**config.mk**
```make
export PLATFORM = ihp-sg13g2
export DESIGN_NAME = irq_request_latch
export DESIGN_NICKNAME = d
export VERILOG_FILES = /design/src/rtl/irq_pkg.sv /design/src/rtl/sync_edge_det.sv /design/src/rtl/irq_request_latch.sv
export SDC_FILE = /design/constraint.sdc
export NUM_CORES = 1
export LEC_CHECK = 0
export BUFFER_PORTS_ARGS = -buffer_cell sg13g2_buf_2
export CAP_MARGIN = 20
export CORE_ASPECT_RATIO = 0.7
export CORE_UTILIZATION = 40
export DETAILED_ROUTE_END_ITERATION = 10
export GPL_TIMING_DRIVEN = 0
export PLACE_DENSITY = 0.64
export SETUP_SLACK_MARGIN = 0.02
export SYNTH_ARGS = -nofsm -noshare
export SYNTH_HDL_FRONTEND = slang
export SYNTH_SLANG_ARGS = --single-unit
```
**constraint.sdc**
```tcl
create_clock -name clk -period 0.8 [get_ports clk]
set_input_delay 0.08 -clock clk [delete_from_list [all_inputs] [get_ports clk]]
set_output_delay 0.08 -clock clk [all_outputs]
set_load 0.005 [all_outputs]
```
**src/rtl/irq_pkg.sv**
```systemverilog
// Shared constants for the interrupt request latch: source count, ack index
// width and the enable value loaded at reset.
package irq_pkg;

    localparam int NUM_SRC = 8;
    localparam int IDX_W   = 3;

    localparam logic [NUM_SRC-1:0] EN_RST_VAL = 8'hFF;

    typedef logic [NUM_SRC-1:0] src_vec_t;
    typedef logic [IDX_W-1:0]   src_idx_t;

    function automatic src_vec_t idx_to_onehot(input src_idx_t idx);
        src_vec_t v;
        v = '0;
        v[idx] = 1'b1;
        return v;
    endfunction

endpackage

```
**src/rtl/sync_edge_det.sv**
```systemverilog
// One request line: SYNC_STAGES-deep synchronizer, a history flop, and a
// rising-edge pulse that is high for one cycle per synchronized 0->1.
module sync_edge_det #(
    parameter int SYNC_STAGES = 2
) (
    input  logic clk,
    input  logic rst_n,
    input  logic d_i,
    output logic rise_o
);

    logic [SYNC_STAGES-1:0] sync_q;
    logic                   hist_q;

    always_ff @(posedge clk or negedge rst_n) begin
        if (!rst_n) begin
            sync_q <= '0;
            hist_q <= 1'b0;
        end else begin
            sync_q <= {sync_q[SYNC_STAGES-2:0], d_i};
            hist_q <= sync_q[SYNC_STAGES-1];
        end
    end

    assign rise_o = sync_q[SYNC_STAGES-1] & ~hist_q;

endmodule

```
**src/rtl/irq_request_latch.sv**
```systemverilog
// Latches edge-detected interrupt requests into a pending vector, gated by an
// enable register, with per-source sticky overflow and acknowledge-error pulse.
module irq_request_latch
    import irq_pkg::*;
#(
    parameter int SYNC_STAGES = 2
) (
    input  logic               clk,
    input  logic               rst_n,
    input  logic [NUM_SRC-1:0] req_i,
    input  logic               mask_we_i,
    input  logic [NUM_SRC-1:0] mask_wdata_i,
    input  logic               ack_i,
    input  logic [IDX_W-1:0]   ack_idx_i,
    output logic [NUM_SRC-1:0] pend_o,
    output logic               irq_o,
    output logic [NUM_SRC-1:0] ovf_o,
    output logic               ack_err_o
);

    src_vec_t rise;
    src_vec_t pending_q, pending_d;
    src_vec_t enable_q;
    src_vec_t ovf_q, ovf_d;
    src_vec_t ack_hit;
    logic     ack_miss;
    logic     ack_err_q;

    for (genvar n = 0; n < NUM_SRC; n++) begin : g_src
        sync_edge_det #(
            .SYNC_STAGES(SYNC_STAGES)
        ) u_sync (
            .clk   (clk),
            .rst_n (rst_n),
            .d_i   (req_i[n]),
            .rise_o(rise[n])
        );
    end

    // A new edge always wins over an ack of the same source; the ack still
    // clears overflow because the old event has been serviced.
    always_comb begin
        ack_hit  = '0;
        ack_miss = 1'b0;
        if (ack_i) begin
            if (pending_q[ack_idx_i]) begin
                ack_hit = idx_to_onehot(ack_idx_i);
            end else begin
                ack_miss = 1'b1;
            end
        end
        pending_d = (pending_q & ~ack_hit) | rise;
        ovf_d     = (ovf_q | (rise & pending_q)) & ~ack_hit;
    end

    always_ff @(posedge clk or negedge rst_n) begin
        if (!rst_n) begin
            pending_q <= '0;
            ovf_q     <= '0;
            enable_q  <= EN_RST_VAL;
            ack_err_q <= 1'b0;
        end else begin
            pending_q <= pending_d;
            ovf_q     <= ovf_d;
            ack_err_q <= ack_miss;
            if (mask_we_i) begin
                enable_q <= mask_wdata_i;
            end
        end
    end

    assign pend_o    = pending_q & enable_q;
    assign irq_o     = |pend_o;
    assign ovf_o     = ovf_q;
    assign ack_err_o = ack_err_q;

endmodule

```
==> Word level (Yosys, flattened, before mapping) <==
Cells that the tools add are included.
{ "word_totals": {"latch_bits": 0, "ram_bits": 0, "reg_bits": 49, "memories": 0, "mem_bits_ro": 0} }
{ "classes": {"n_addsub": 0, "n_div": 0, "n_mux": 8, "shifts": 0, "reduce_logical": 2, "n_lt_le_gt_ge": 2, "bitwise": 23, "n_eq_ne": 0, "n_mul": 0} }
{ "op_table": {"columns": ["op", "n"], "rows": [
  ["$and A8 B8 Y8", 4],
  ["$mux W8", 2],
  ["$or A8 B8 Y8", 2],
  ["$and A1 B1 Y1", 8],
  ["$not A1 Y1", 8],
  ["$not A8 Y8", 1],
  ["$reduce_or A8 Y1", 1],
  ["$lt A3 B4 Y1 const B", 1],
  ["$mux W1", 4],
  ["$bmux W1 S3", 1],
  ["$demux W1 S3", 1],
  ["$ge A3 B1 Y1 const B", 1],
  ["$logic_and A1 B1 Y1", 1]
]} }

==> Depth between registers and ports, before layout <==
Gate-level depths: netlist of the first run.
{ "depth": {"ltp_word": 9, "depth_mapped": 4, "ltp_nobuf": 3} }

==> Cells and area by module <==
From an unflattened synthesis of the first run, not the netlist that was laid out.
{ "unflattened": {"hier_cells": 139, "area_unflattened_um2": 3302.2} }
{ "by_module_without_submodules": {"columns": ["module", "n_inst", "cells_each", "area_each_um2"], "rows": [
  ["irq_request_latch", 1, 107, 2024.9],
  ["sync_edge_det", 8, 4, 159.7]
]} }

==> Worst setup path before layout of the first run <==
No wires, ideal clock.
{ "synth_timing": {"kind": "reg-to-reg", "start": "register pending_q[7]", "end": "register ack_err_q (netlist: ack_err_o)", "stages_incl_launch_ff": 4, "t_required_ps": 681, "setup_ps": 119, "path_slack_ps": 153, "period_less_slack_ps": 647, "arrival_time_ps": 528, "path_buffers": 0, "cell_sequence": "dfrbpq_1 > mux2_1 > mux4_1 > nor2b_2"} }
{ "synth_between": {"elab_chain_cells": 4} }
{ "synth_lines": {"columns": ["element", "line", "text"], "rows": [
  ["start: declaration", "irq_request_latch.sv:22", "src_vec_t pending_q, pending_d;"],
  ["start signal: assignment", "irq_request_latch.sv:63", "pending_q <= pending_d;"],
  ["$bmux W1 S3", "irq_request_latch.sv:46", "if (pending_q[ack_idx_i]) begin"],
  ["$mux W1 (not written as such)", "irq_request_latch.sv:46", null],
  ["$mux W1", "irq_request_latch.sv:46", null],
  ["$mux W1", "irq_request_latch.sv:45", "if (ack_i) begin"],
  ["net ack_miss", "irq_request_latch.sv:26", "logic ack_miss;"],
  ["end signal: assignment", "irq_request_latch.sv:65", "ack_err_q <= ack_miss;"],
  ["end: declaration", "irq_request_latch.sv:27", "logic ack_err_q;"]
]} }
The timed path passes the listed nets, and every way through them passes these cells. The select of a mux whose other input is x is not followed.
A chain may end at the register's enable or synchronous reset.

==> Worst setup path after layout of the first run <==
{ "layout_timing": {"start": "register pending_q[3]", "end": "output port irq_o"} }
{ "layout_between": {"elab_chain_cells": 2} }
{ "layout_lines": {"columns": ["element", "line", "text"], "rows": [
  ["$and A8 B8 Y8", "irq_request_latch.sv:72", "assign pend_o = pending_q & enable_q;"],
  ["$reduce_or A8 Y1", "irq_request_latch.sv:73", "assign irq_o = |pend_o;"],
  ["end: declaration", "irq_request_latch.sv:16", "output logic irq_o,"]
]} }
Every way passes these cells.

==> impl_metrics.toml, run 1 <==
[status]
status = "complete, but fails checks"
failed_checks = "setup timing"

[drt]
antenna_left = 0
via_count = 1235
drtIter0Drc = 37
drt_pass1_iterations = 4
wl_um = 5530
via_per_inst = 5.46
avgRoutedWirePerCell_um = 24.5
drc_errors = 0

[die]
die_y_um = 111
core_area_um2 = 7720
die_x_um = 143
rows = 19
dieArea_um2 = 15900
taps = 0
ioPinCount = 41
initial_core_util = 0.424

[yosys]
syn-num-nets = 161
synth_area_um2 = 3280
ys_seq_elements = 49
postSynthAreaPerCell_um2 = 23.7
ys_seq_area_frac = 0.733
synth_comb_area_leader = "simple AND/OR/NAND/NOR gates"
synth_xor_area_frac = 0
muxShareOfSynthArea = 0.0338
yosysWarnings = 1
syn_inst = 138
ys_types = 16
synth-simple-area-share = 0.133
yosysTopAreaCellShare = 0.733
yosys.area.top_type = "dfrbpq_1"
synth_area_leaders = "dfrbpq_1 73%, a21oi_1 6.6%, nor2b_1 5.0%"
synth_compound_area_frac = 0.0908

[power_and_ir_drop]
p_leak_nw = 247
peakVddDrop_mv = 8.34
p_switching_w = 0.000779
powerDensity_nw_per_um2 = 1150
pwr-share-seq = 0.709
power.share.switching = 0.160
clkPwrFrac = 0.198
p_int_w = 0.00411
power_frac_comb = 0.093

[timing]
slew_headroom = 0.909
setup_viol = 1
drv_fanout = 0
rsz0062_at_grt = "yes"
worst_slew_pin_slew_ps = 227
fmax_mhz = 1120
hold_viol = 0
tns_ps = -92.1
fin_skew_ps = 7.55
layout_setup_ws_ps = -92.1
slew_violations = 0
fin_crit_ps = 892
fin_crit_sh = 1.12

[cells_and_area]
mostFrequentLayoutCell = "buf_2"
ff_latch_area_um2 = 2410
final_cells = 226
layout_common_cells = "45 x buf_2, 41 x dfrbpq_1, 24 x a21oi_1"
nets = 244
nFillCells = 406
syn2layout_area_growth_pct = 30.0
final_layout_size_suffix_gt1_frac = 0.336
multiInputGateArea_um2 = 896
num_antenna_cells = 0

[setup_path]
crit_fanout = 2
slowest_delay_ps = 200
cp-end-kind = "primary output"
crit_family = "simple AND/OR/NAND/NOR gates"
r2r_slack_ps = 50
crit_path_top_delay_cell = "dfrbpq_2"
cp.required_ps = 720
arrival_ps = 810
startpoint_type = "flip-flop"
critPathKind = "flip-flop to primary output"
path_buf_inv = 1
path_cells = "nor2b_2 -> nor4_2 -> nand2_1 -> buf_2"

[placement]
io_buffers = 39
dp_hpwl_um = 4160
placed_cells = 186
routabilityCongestion = 0.473

[grt]
track_usage = 0.0505
antenna_found_initial = 0
grt_pass1_wl_um = 8720
grt_pass1_vias = 1373
grt_max_degree = 9
gr-total-overflow = 0

[clock_tree]
clock_latency_ps = 230
clockBufferDepth = 2
cts-htree-levels = 3
clock_sinks = 49
cts_buffers = 9
cts_root_buf = "buf_4"
cts_tree = "built"
path_clk_slew_ps = 50

[worst_hold_path]
hold_class = "input pin to flip-flop"

[job]
cap_violations = 0
## stage by stage
stage | setup slack [ps] | util | cell area, um^2 | hold slack (ps) | total power (W)
finish | -92.1 | 0.552 | 4260 | 32.2 | 0.00488
global placement | -92.7 | 0.470 | 3630 | 171 | 0.00383
floorplan | 153 | - | 3280 | 112 | 0.00364
global route | -174 | 0.552 | 4260 | 0.609 | 0.00507
CTS | -112 | 0.546 | 4220 | 24.9 | 0.00489
detailed placement | -14.4 | 0.479 | 3700 | 171 | 0.00385
## per-layer routing
layer,track usage,vias up,wire length [um]
Metal3,0.0874,2,2610
Metal2,0.117,554,2880
Metal5,0,-,0
Metal4,0,0,29
Metal1,-,679,-
## cells in the mapped netlist
cell and count:
a21o_1 2, a21oi_1 24, buf_1 1, buf_8 1, dfrbpq_1 49, mux2_1 4
mux4_1 1, nand2_1 2, nand2_2 1, nand2b_1 10, nand2b_2 1, nor2_1 15
nor2b_1 18, nor2b_2 1, nor4_1 2, o21ai_1 6
## registers in the layout (all words and copies together), names as in the netlist
register             flops
ovf_o                    8
g_src.u_sync.sync_q     16
ack_err_o                1
enable_q                 8
g_src.u_sync.hist_q      8
pending_q                8
## path summary, 6_finish.rpt
check                                               startpoint                             endpoint  cells past startpoint
min                                                      ack_i                  ack_err_o$_DFF_PN0_                      2
max                                     pending_q[3]$_DFF_PN0_                                irq_o                      4
min reg2reg                g_src[7].u_sync.sync_q[0]$_DFF_PN0_  g_src[7].u_sync.sync_q[1]$_DFF_PN0_                      0
max in group asynchronous                                rst_n              enable_q[0]$_DFFE_PN1P_                      3
max reg2reg                             pending_q[6]$_DFF_PN0_                  ack_err_o$_DFF_PN0_                      4
min in group asynchronous                                rst_n               pending_q[0]$_DFF_PN0_                      2
## kinds of logic (layout without fill, tap and decap cells)
kind of cell	after synthesis	in the layout
buffers and inverters	2	90
AND/OR/NAND/NOR	50	50
flip-flops	49	49
multiplexers	5	5
AO/OA/AOI/OAI	32	32
## area by class of cell
type                            count  share of cell area
Timing Repair Buffer               72               0.176
Multi-Input combinational cell     87               0.210
Buffer                              2             0.00724
Clock buffer                        9              0.0307
Sequential cell                    49               0.567
Clock inverter                      7             0.00894
## power by group through the flow
stage	registers [W]	clock network [W]	logic [W]
after global routing	0.00347	0.00109	0.000503
after global placement	0.00350	0	0.000329
after CTS	0.00346	0.000985	0.000440
after detailed placement	0.00350	0	0.000349
after floorplan	0.00348	0	0.000158
final	0.00346	0.000967	0.000454
## timing repair
item,in CTS,in global routing
endpoints found under the hold margin,16,0
gates resized for setup,13,11
hold buffers,16,0
setup buffers,6,2
setup endpoints to repair,9,10
pin swaps,2,1
Power figures use the tool's default switching activity.
==> run 2, diff against run 1 <==
--- a/config.mk
+++ b/config.mk
@@ -7,12 +7,15 @@
 export LEC_CHECK = 0
 export BUFFER_PORTS_ARGS = -buffer_cell sg13g2_buf_2
 export CAP_MARGIN = 20
+export CELL_PAD_IN_SITES_DETAIL_PLACEMENT = 1
+export CELL_PAD_IN_SITES_GLOBAL_PLACEMENT = 1
 export CORE_ASPECT_RATIO = 0.7
 export CORE_UTILIZATION = 40
 export DETAILED_ROUTE_END_ITERATION = 10
 export GPL_TIMING_DRIVEN = 0
-export PLACE_DENSITY = 0.64
+export PLACE_DENSITY = 0.75
 export SETUP_SLACK_MARGIN = 0.02
+export SLEW_MARGIN = 20
 export SYNTH_ARGS = -nofsm -noshare
 export SYNTH_HDL_FRONTEND = slang
 export SYNTH_SLANG_ARGS = --single-unit
==> constraint.sdc (replaced) <==
create_clock -name clk -period 1.05 [get_ports clk]
set_input_delay 0.105 -clock clk [delete_from_list [all_inputs] [get_ports clk]]
set_output_delay 0.105 -clock clk [all_outputs]
set_load 0.005 [all_outputs]
==> impl_metrics.toml, run 2 (synthesis gave the netlist of run 1 again) <==
[clock_tree]
clockBufferDepth = 2
path_clk_slew_ps = 50
clock_sinks = 49
clock_latency_ps = 240
cts-htree-levels = 3
cts_root_buf = "buf_4"
cts_tree = "built"
cts_buffers = 9

[drt]
drtIter0Drc = 43
dr_wl_metal4_um = 21
drc_errors = 0
highest_layer = "Metal4"
avgRoutedWirePerCell_um = 26.6
antenna_left = 0
wl_um = 5940
drt_pass1_iterations = 4
via_per_inst = 5.65
via_count = 1259
metal2_length_um = 3230
dr_wl_metal3_um = 2680

[timing]
hold_viol = 0
drv_fanout = 0
fin_skew_ps = 4.00
fin_crit_sh = 0.895
slew_violations = 0
fmax_mhz = 1060
rsz0062_at_grt = "yes"
setup_viol = 0
tns_ps = 0
hold_slack_ps = 26.9
worst_slew_pin_slew_ps = 222
fin_crit_ps = 939
slew_headroom = 0.911

[cells_and_area]
syn2layout_area_growth_pct = 27.9
num_antenna_cells = 0
largest_reg_flops = 16
nets = 241
top_register = "g_src.u_sync.sync_q"
nFillCells = 482
layout_common_cells = "41 x dfrbpq_1, 39 x buf_2, 24 x a21oi_1"
final_layout_size_suffix_gt1_frac = 0.278
mostFrequentLayoutCell = "dfrbpq_1"

[setup_path]
crit_fanout = 3
r2r_slack_ps = 250
arrival_ps = 830
critPathKind = "flip-flop to primary output"
cp-end-kind = "primary output"
r2r_start = "pending_q[7]$_DFF_PN0_"
startpoint_type = "flip-flop"
cp.required_ps = 940
rr_worst_depth = 4
r2r-end = "ack_err_o$_DFF_PN0_"

[job]
cap_violations = 0

[die]
initial_core_util = 0.424
rows = 19
die_x_um = 143
core_area_um2 = 7720
taps = 0
dieArea_um2 = 15900
die_y_um = 111
ioPinCount = 41

[grt]
track_usage = 0.0560
gr-total-overflow = 0
grt_pass1_vias = 1401
grt_pass1_wl_um = 9400
grt_max_degree = 9
antenna_found_initial = 0

[power_and_ir_drop]
powerDensity_nw_per_um2 = 884
clkPwrFrac = 0.200
power_w = 0.00370
power_frac_comb = 0.088
p_leak_nw = 230
pwr-share-seq = 0.713
power.share.switching = 0.161
peakVddDrop_mv = 9.66
p_int_w = 0.00311
p_switching_w = 0.000596

[placement]
io_buffers = 39
dp_hpwl_um = 4460
routabilityCongestion = 0.471

[worst_hold_path]
hold_class = "input pin to flip-flop"
min-delay-start = "mask_wdata_i[4]"
min_delay_worst_endpoint = "enable_q[4]$_DFFE_PN1P_"
whs_path_depth = 2

[status]
status = "finished, final reports clean"
==> run 2: changes by cell type in the layout (fill, tap and decap cells not counted), sizes merged <==
| cell | delta |
|---|---|
| dlygate4sd3 | -1 |
| buf | -2 |
==> run 2: power by group through the flow <==
stage	clock, W	combinational, W	sequential (W)
2_1_floorplan	0	0.000120	0.00265
3_3_place_gp	0	0.000253	0.00266
3_5_place_dp	0	0.000272	0.00267
4_1_cts	0.000768	0.000309	0.00264
5_1_grt	0.000848	0.000364	0.00265
6_report	0.000741	0.000324	0.00264
==> run 2: timing repair <==
action	in CTS	in global routing
setup buffers	0	5
resized for setup	4	6
endpoints found under the setup margin	1	1
pin swaps	0	2
hold buffers	14	1
endpoints found under the hold margin	14	1
==> run 2: worst max-delay path by stage <==
stage / startpoint / endpoint / slack, ps / cells after the start
final: pending_q[1]$_DFF_PN0_ / irq_o / 110 / 4
after CTS: pending_q[2]$_DFF_PN0_ / irq_o / 30 / 4
after floorplan: ack_idx_i[1] / ack_err_o$_DFF_PN0_ / 390 / 4
after global placement: rst_n / enable_q[7]$_DFFE_PN1P_ / 120 / 1
after detailed placement: pending_q[3]$_DFF_PN0_ / irq_o / 240 / 4
after global routing: pending_q[5]$_DFF_PN0_ / irq_o / 20 / 4
==> run 2: routing by layer <==
layer | GRT usage | vias up
Metal1 | - | 677
Metal2 | 0.139 | 573
Metal3 | 0.0903 | 9
Metal4 | 0 | 0
Metal5 | 0 | -
==> run 2: per-stage QoR <==
step           cell area, um^2  instances  utilization  setup WS [ps]
2_1_floorplan             3280        138            -            387
3_3_place_gp              3630        177        0.470            119
3_5_place_dp              3700        187        0.480            244
4_1_cts                   4120        217        0.533           32.5
5_1_grt                   4190        223        0.543           16.5
6_report                  4190        223        0.543            111
==> run 2: area by class of cell <==
| class | count | area, um^2 | area share |
|---|---|---|---|
| clock inverter | 7 | 38.1 | 0.00909 |
| buffer | 2 | 30.8 | 0.00736 |
| multi-input combinational | 87 | 867 | 0.207 |
| sequential | 49 | 2410 | 0.576 |
| clock buffer | 9 | 131 | 0.0312 |
| timing repair buffer | 69 | 708 | 0.169 |
==> run 2: critical path: stages (launching register included) <==
cell	delay (ps)
dfrbpq_2	200
nor2b_1	100
nor4_2	150
nand2_1	70
buf_2	80
==> run 3, diff against run 2 <==
--- a/config.mk
+++ b/config.mk
@@ -5,6 +5,7 @@
 export SDC_FILE = /design/constraint.sdc
 export NUM_CORES = 1
 export LEC_CHECK = 0
+export ABC_AREA = 1
 export BUFFER_PORTS_ARGS = -buffer_cell sg13g2_buf_2
 export CAP_MARGIN = 20
 export CELL_PAD_IN_SITES_DETAIL_PLACEMENT = 1
@@ -13,7 +14,7 @@
 export CORE_UTILIZATION = 40
 export DETAILED_ROUTE_END_ITERATION = 10
 export GPL_TIMING_DRIVEN = 0
-export PLACE_DENSITY = 0.75
+export PLACE_DENSITY = 0.76
 export SETUP_SLACK_MARGIN = 0.02
 export SLEW_MARGIN = 20
 export SYNTH_ARGS = -nofsm -noshare
==> impl_metrics.toml, run 3 <==
[die]
core_area_um2 = 7830
dieArea_um2 = 16200
die_y_um = 112
rows = 19
ioPinCount = 41
taps = 0
initial_core_util = 0.430
die_x_um = 145

[drt]
antenna_left = 0
via_count = 1306
via_per_inst = 5.44
wl_um = 6070
drc_errors = 0
drt_pass1_iterations = 4
drtIter0Drc = 45
avgRoutedWirePerCell_um = 25.3

[yosys]
syn_inst = 161
syn-num-nets = 184
postSynthAreaPerCell_um2 = 20.9
yosysMostFrequentCell = "dfrbpq_1"
ys_types = 18
ys_seq_elements = 49
dominantRegCellSynth = "dfrbpq_1"
ys_seq_area_frac = 0.713
synth_area_leaders = "dfrbpq_1 71%, nor2_1 4.5%, a21oi_1 3.5%"
yosysTopAreaCellShare = 0.713
synth_common_cells = "49 x dfrbpq_1, 21 x nor2_1, 15 x inv_1"
synth_area_um2 = 3370
yosysWarnings = 1
yosys.area.top_type = "dfrbpq_1"

[cells_and_area]
nets = 258
final_layout_size_suffix_gt1_frac = 0.292
utilization = 0.540
num_antenna_cells = 0
syn2layout_area_growth_pct = 25.4
layout_common_cells = "45 x dfrbpq_1, 39 x buf_2, 21 x nor2_1"
top_register = "g_src.u_sync.sync_q"
largest_reg_flops = 16
fin_area_um2 = 4220
mostFrequentLayoutCell = "dfrbpq_1"

[power_and_ir_drop]
powerDensity_nw_per_um2 = 869
peakVddDrop_mv = 7.28
p_leak_nw = 237

[setup_path]
cp.required_ps = 940
arrival_ps = 850
r2r-end = "pending_q[0]$_DFF_PN0_"
startpoint_type = "flip-flop"
crit_path_end = "irq_o"
critPathLaunch = "pending_q[4]$_DFF_PN0_"
r2r_start = "pending_q[3]$_DFF_PN0_"
rr_worst_depth = 9
cp-end-kind = "primary output"
critPathKind = "flip-flop to primary output"
r2r_slack_ps = 170
crit_fanout = 3

[clock_tree]
cts_root_buf = "buf_4"
cts-htree-levels = 3
clock_latency_ps = 230
cts_tree = "built"
cts_buffers = 9
post-cts-setup-buffers = 0
clockBufferDepth = 2
clock_sinks = 49
path_clk_slew_ps = 50

[timing]
fmax_mhz = 1040
fin_crit_sh = 0.914
worst_slew_pin_slew_ps = 221
slew_violations = 0
fin_skew_ps = 2.31
slew_headroom = 0.912
hold_viol = 0
fin_crit_ps = 960
drv_fanout = 0
hold_slack_ps = 10.8
rsz0062_at_grt = "no"
setup_viol = 0

[placement]
io_buffers = 39
dp_hpwl_um = 4810
postPlaceCellArea_um2 = 3790
routabilityCongestion = 0.562

[grt]
track_usage = 0.0545
grt_pass1_wl_um = 9650
grtUsagemetal4 = 0.000879
gr-total-overflow = 0
gr-max-usage-layer = "Metal2"
grt.metal2_usage = 0.123
grt_pass1_vias = 1507
antenna_found_initial = 0
grt_max_degree = 9
use_metal3 = 0.0974

[job]
cap_violations = 0

[status]
status = "finished, final reports clean"

[worst_hold_path]
hold_class = "input pin to flip-flop"
-- run 3: changes by cell type in the layout (fill, tap and decap cells not counted), moves of 5 or more --
cell / previous run / this run
nor2b_1: 18 / 4
a21oi_1: 24 / 13
nand2_1: 2 / 13
inv_1: 7 / 17
nor2_1: 15 / 21
o21ai_1: 6 / 12
buf_1: 16 / 11
inv_2: 0 / 5
nor3_1: 0 / 5
-- run 3: routing by layer --
metal,vias to the layer above,wire length (um)
Metal1,712,-
Metal2,575,3010
Metal3,19,2960
Metal4,0,103
Metal5,-,0
-- run 3: stage by stage --
stage / worst slack, ps / total power, W / TNS [ps] / instances
finish: 90.5 / 0.00367 / 0 / 240
global placement: 129 / 0.00290 / 0 / 200
CTS: 20.3 / 0.00369 / 0 / 239
global route: 21.0 / 0.00381 / 0 / 240
detailed placement: -8.51 / 0.00293 / -36.1 / 210
floorplan: 320 / 0.00276 / 0 / 161
-- run 3: worst max-delay path, cell delays in order, from the launching register on --
cell      delay, ps
dfrbpq_2        200
inv_2            50
nor2_1           60
nor4_1          160
nand2_1          80
buf_2            80
-- run 3: how the worst min path moves through the flow --
stage                                             start                                  end  slack (ps)  cells after the start
global placement    g_src[0].u_sync.sync_q[0]$_DFF_PN0_  g_src[0].u_sync.sync_q[1]$_DFF_PN0_         180                      0
global route                            mask_wdata_i[7]              enable_q[7]$_DFFE_PN1P_         0.4                      2
detailed placement  g_src[2].u_sync.sync_q[0]$_DFF_PN0_  g_src[2].u_sync.sync_q[1]$_DFF_PN0_         190                      0
floorplan                                      req_i[0]  g_src[0].u_sync.sync_q[0]$_DFF_PN0_         140                      0
CTS                                     mask_wdata_i[7]              enable_q[7]$_DFFE_PN1P_           1                      2
finish                                  mask_wdata_i[7]              enable_q[7]$_DFFE_PN1P_          10                      2
-- run 3: kinds of logic after synthesis --
| logic type | share of synthesized area |
|---|---|
| buf+inv | 0.0453 |
| flops | 0.713 |
| simple gates | 0.175 |
| compound gates | 0.0673 |
-- run 3: layout make-up --
| cell class | count | area (um^2) |
|---|---|---|
| Timing Repair Buffer | 63 | 655 |
| Inverter | 16 | 109 |
| Clock inverter | 7 | 38.1 |
| Multi-Input combinational cell | 94 | 829 |
| Buffer | 2 | 52.6 |
| Sequential cell | 49 | 2410 |
| Fill cell | 480 | 3600 |
| Clock buffer | 9 | 131 |
-- run 3: what timing repair did --
item                                    in CTS  in global routing
endpoints found under the setup margin       0                  1
resized for setup                            0                 11
hold endpoints to repair                    13                  1
hold buffers                                13                  1
-- run 3: report_power, final --
group | switching [W] | internal, W | total (W)
registers | 0.0000469 | 0.00258 | 0.00263
clock network | 0.000392 | 0.000335 | 0.000728
logic | 0.000154 | 0.000159 | 0.000313
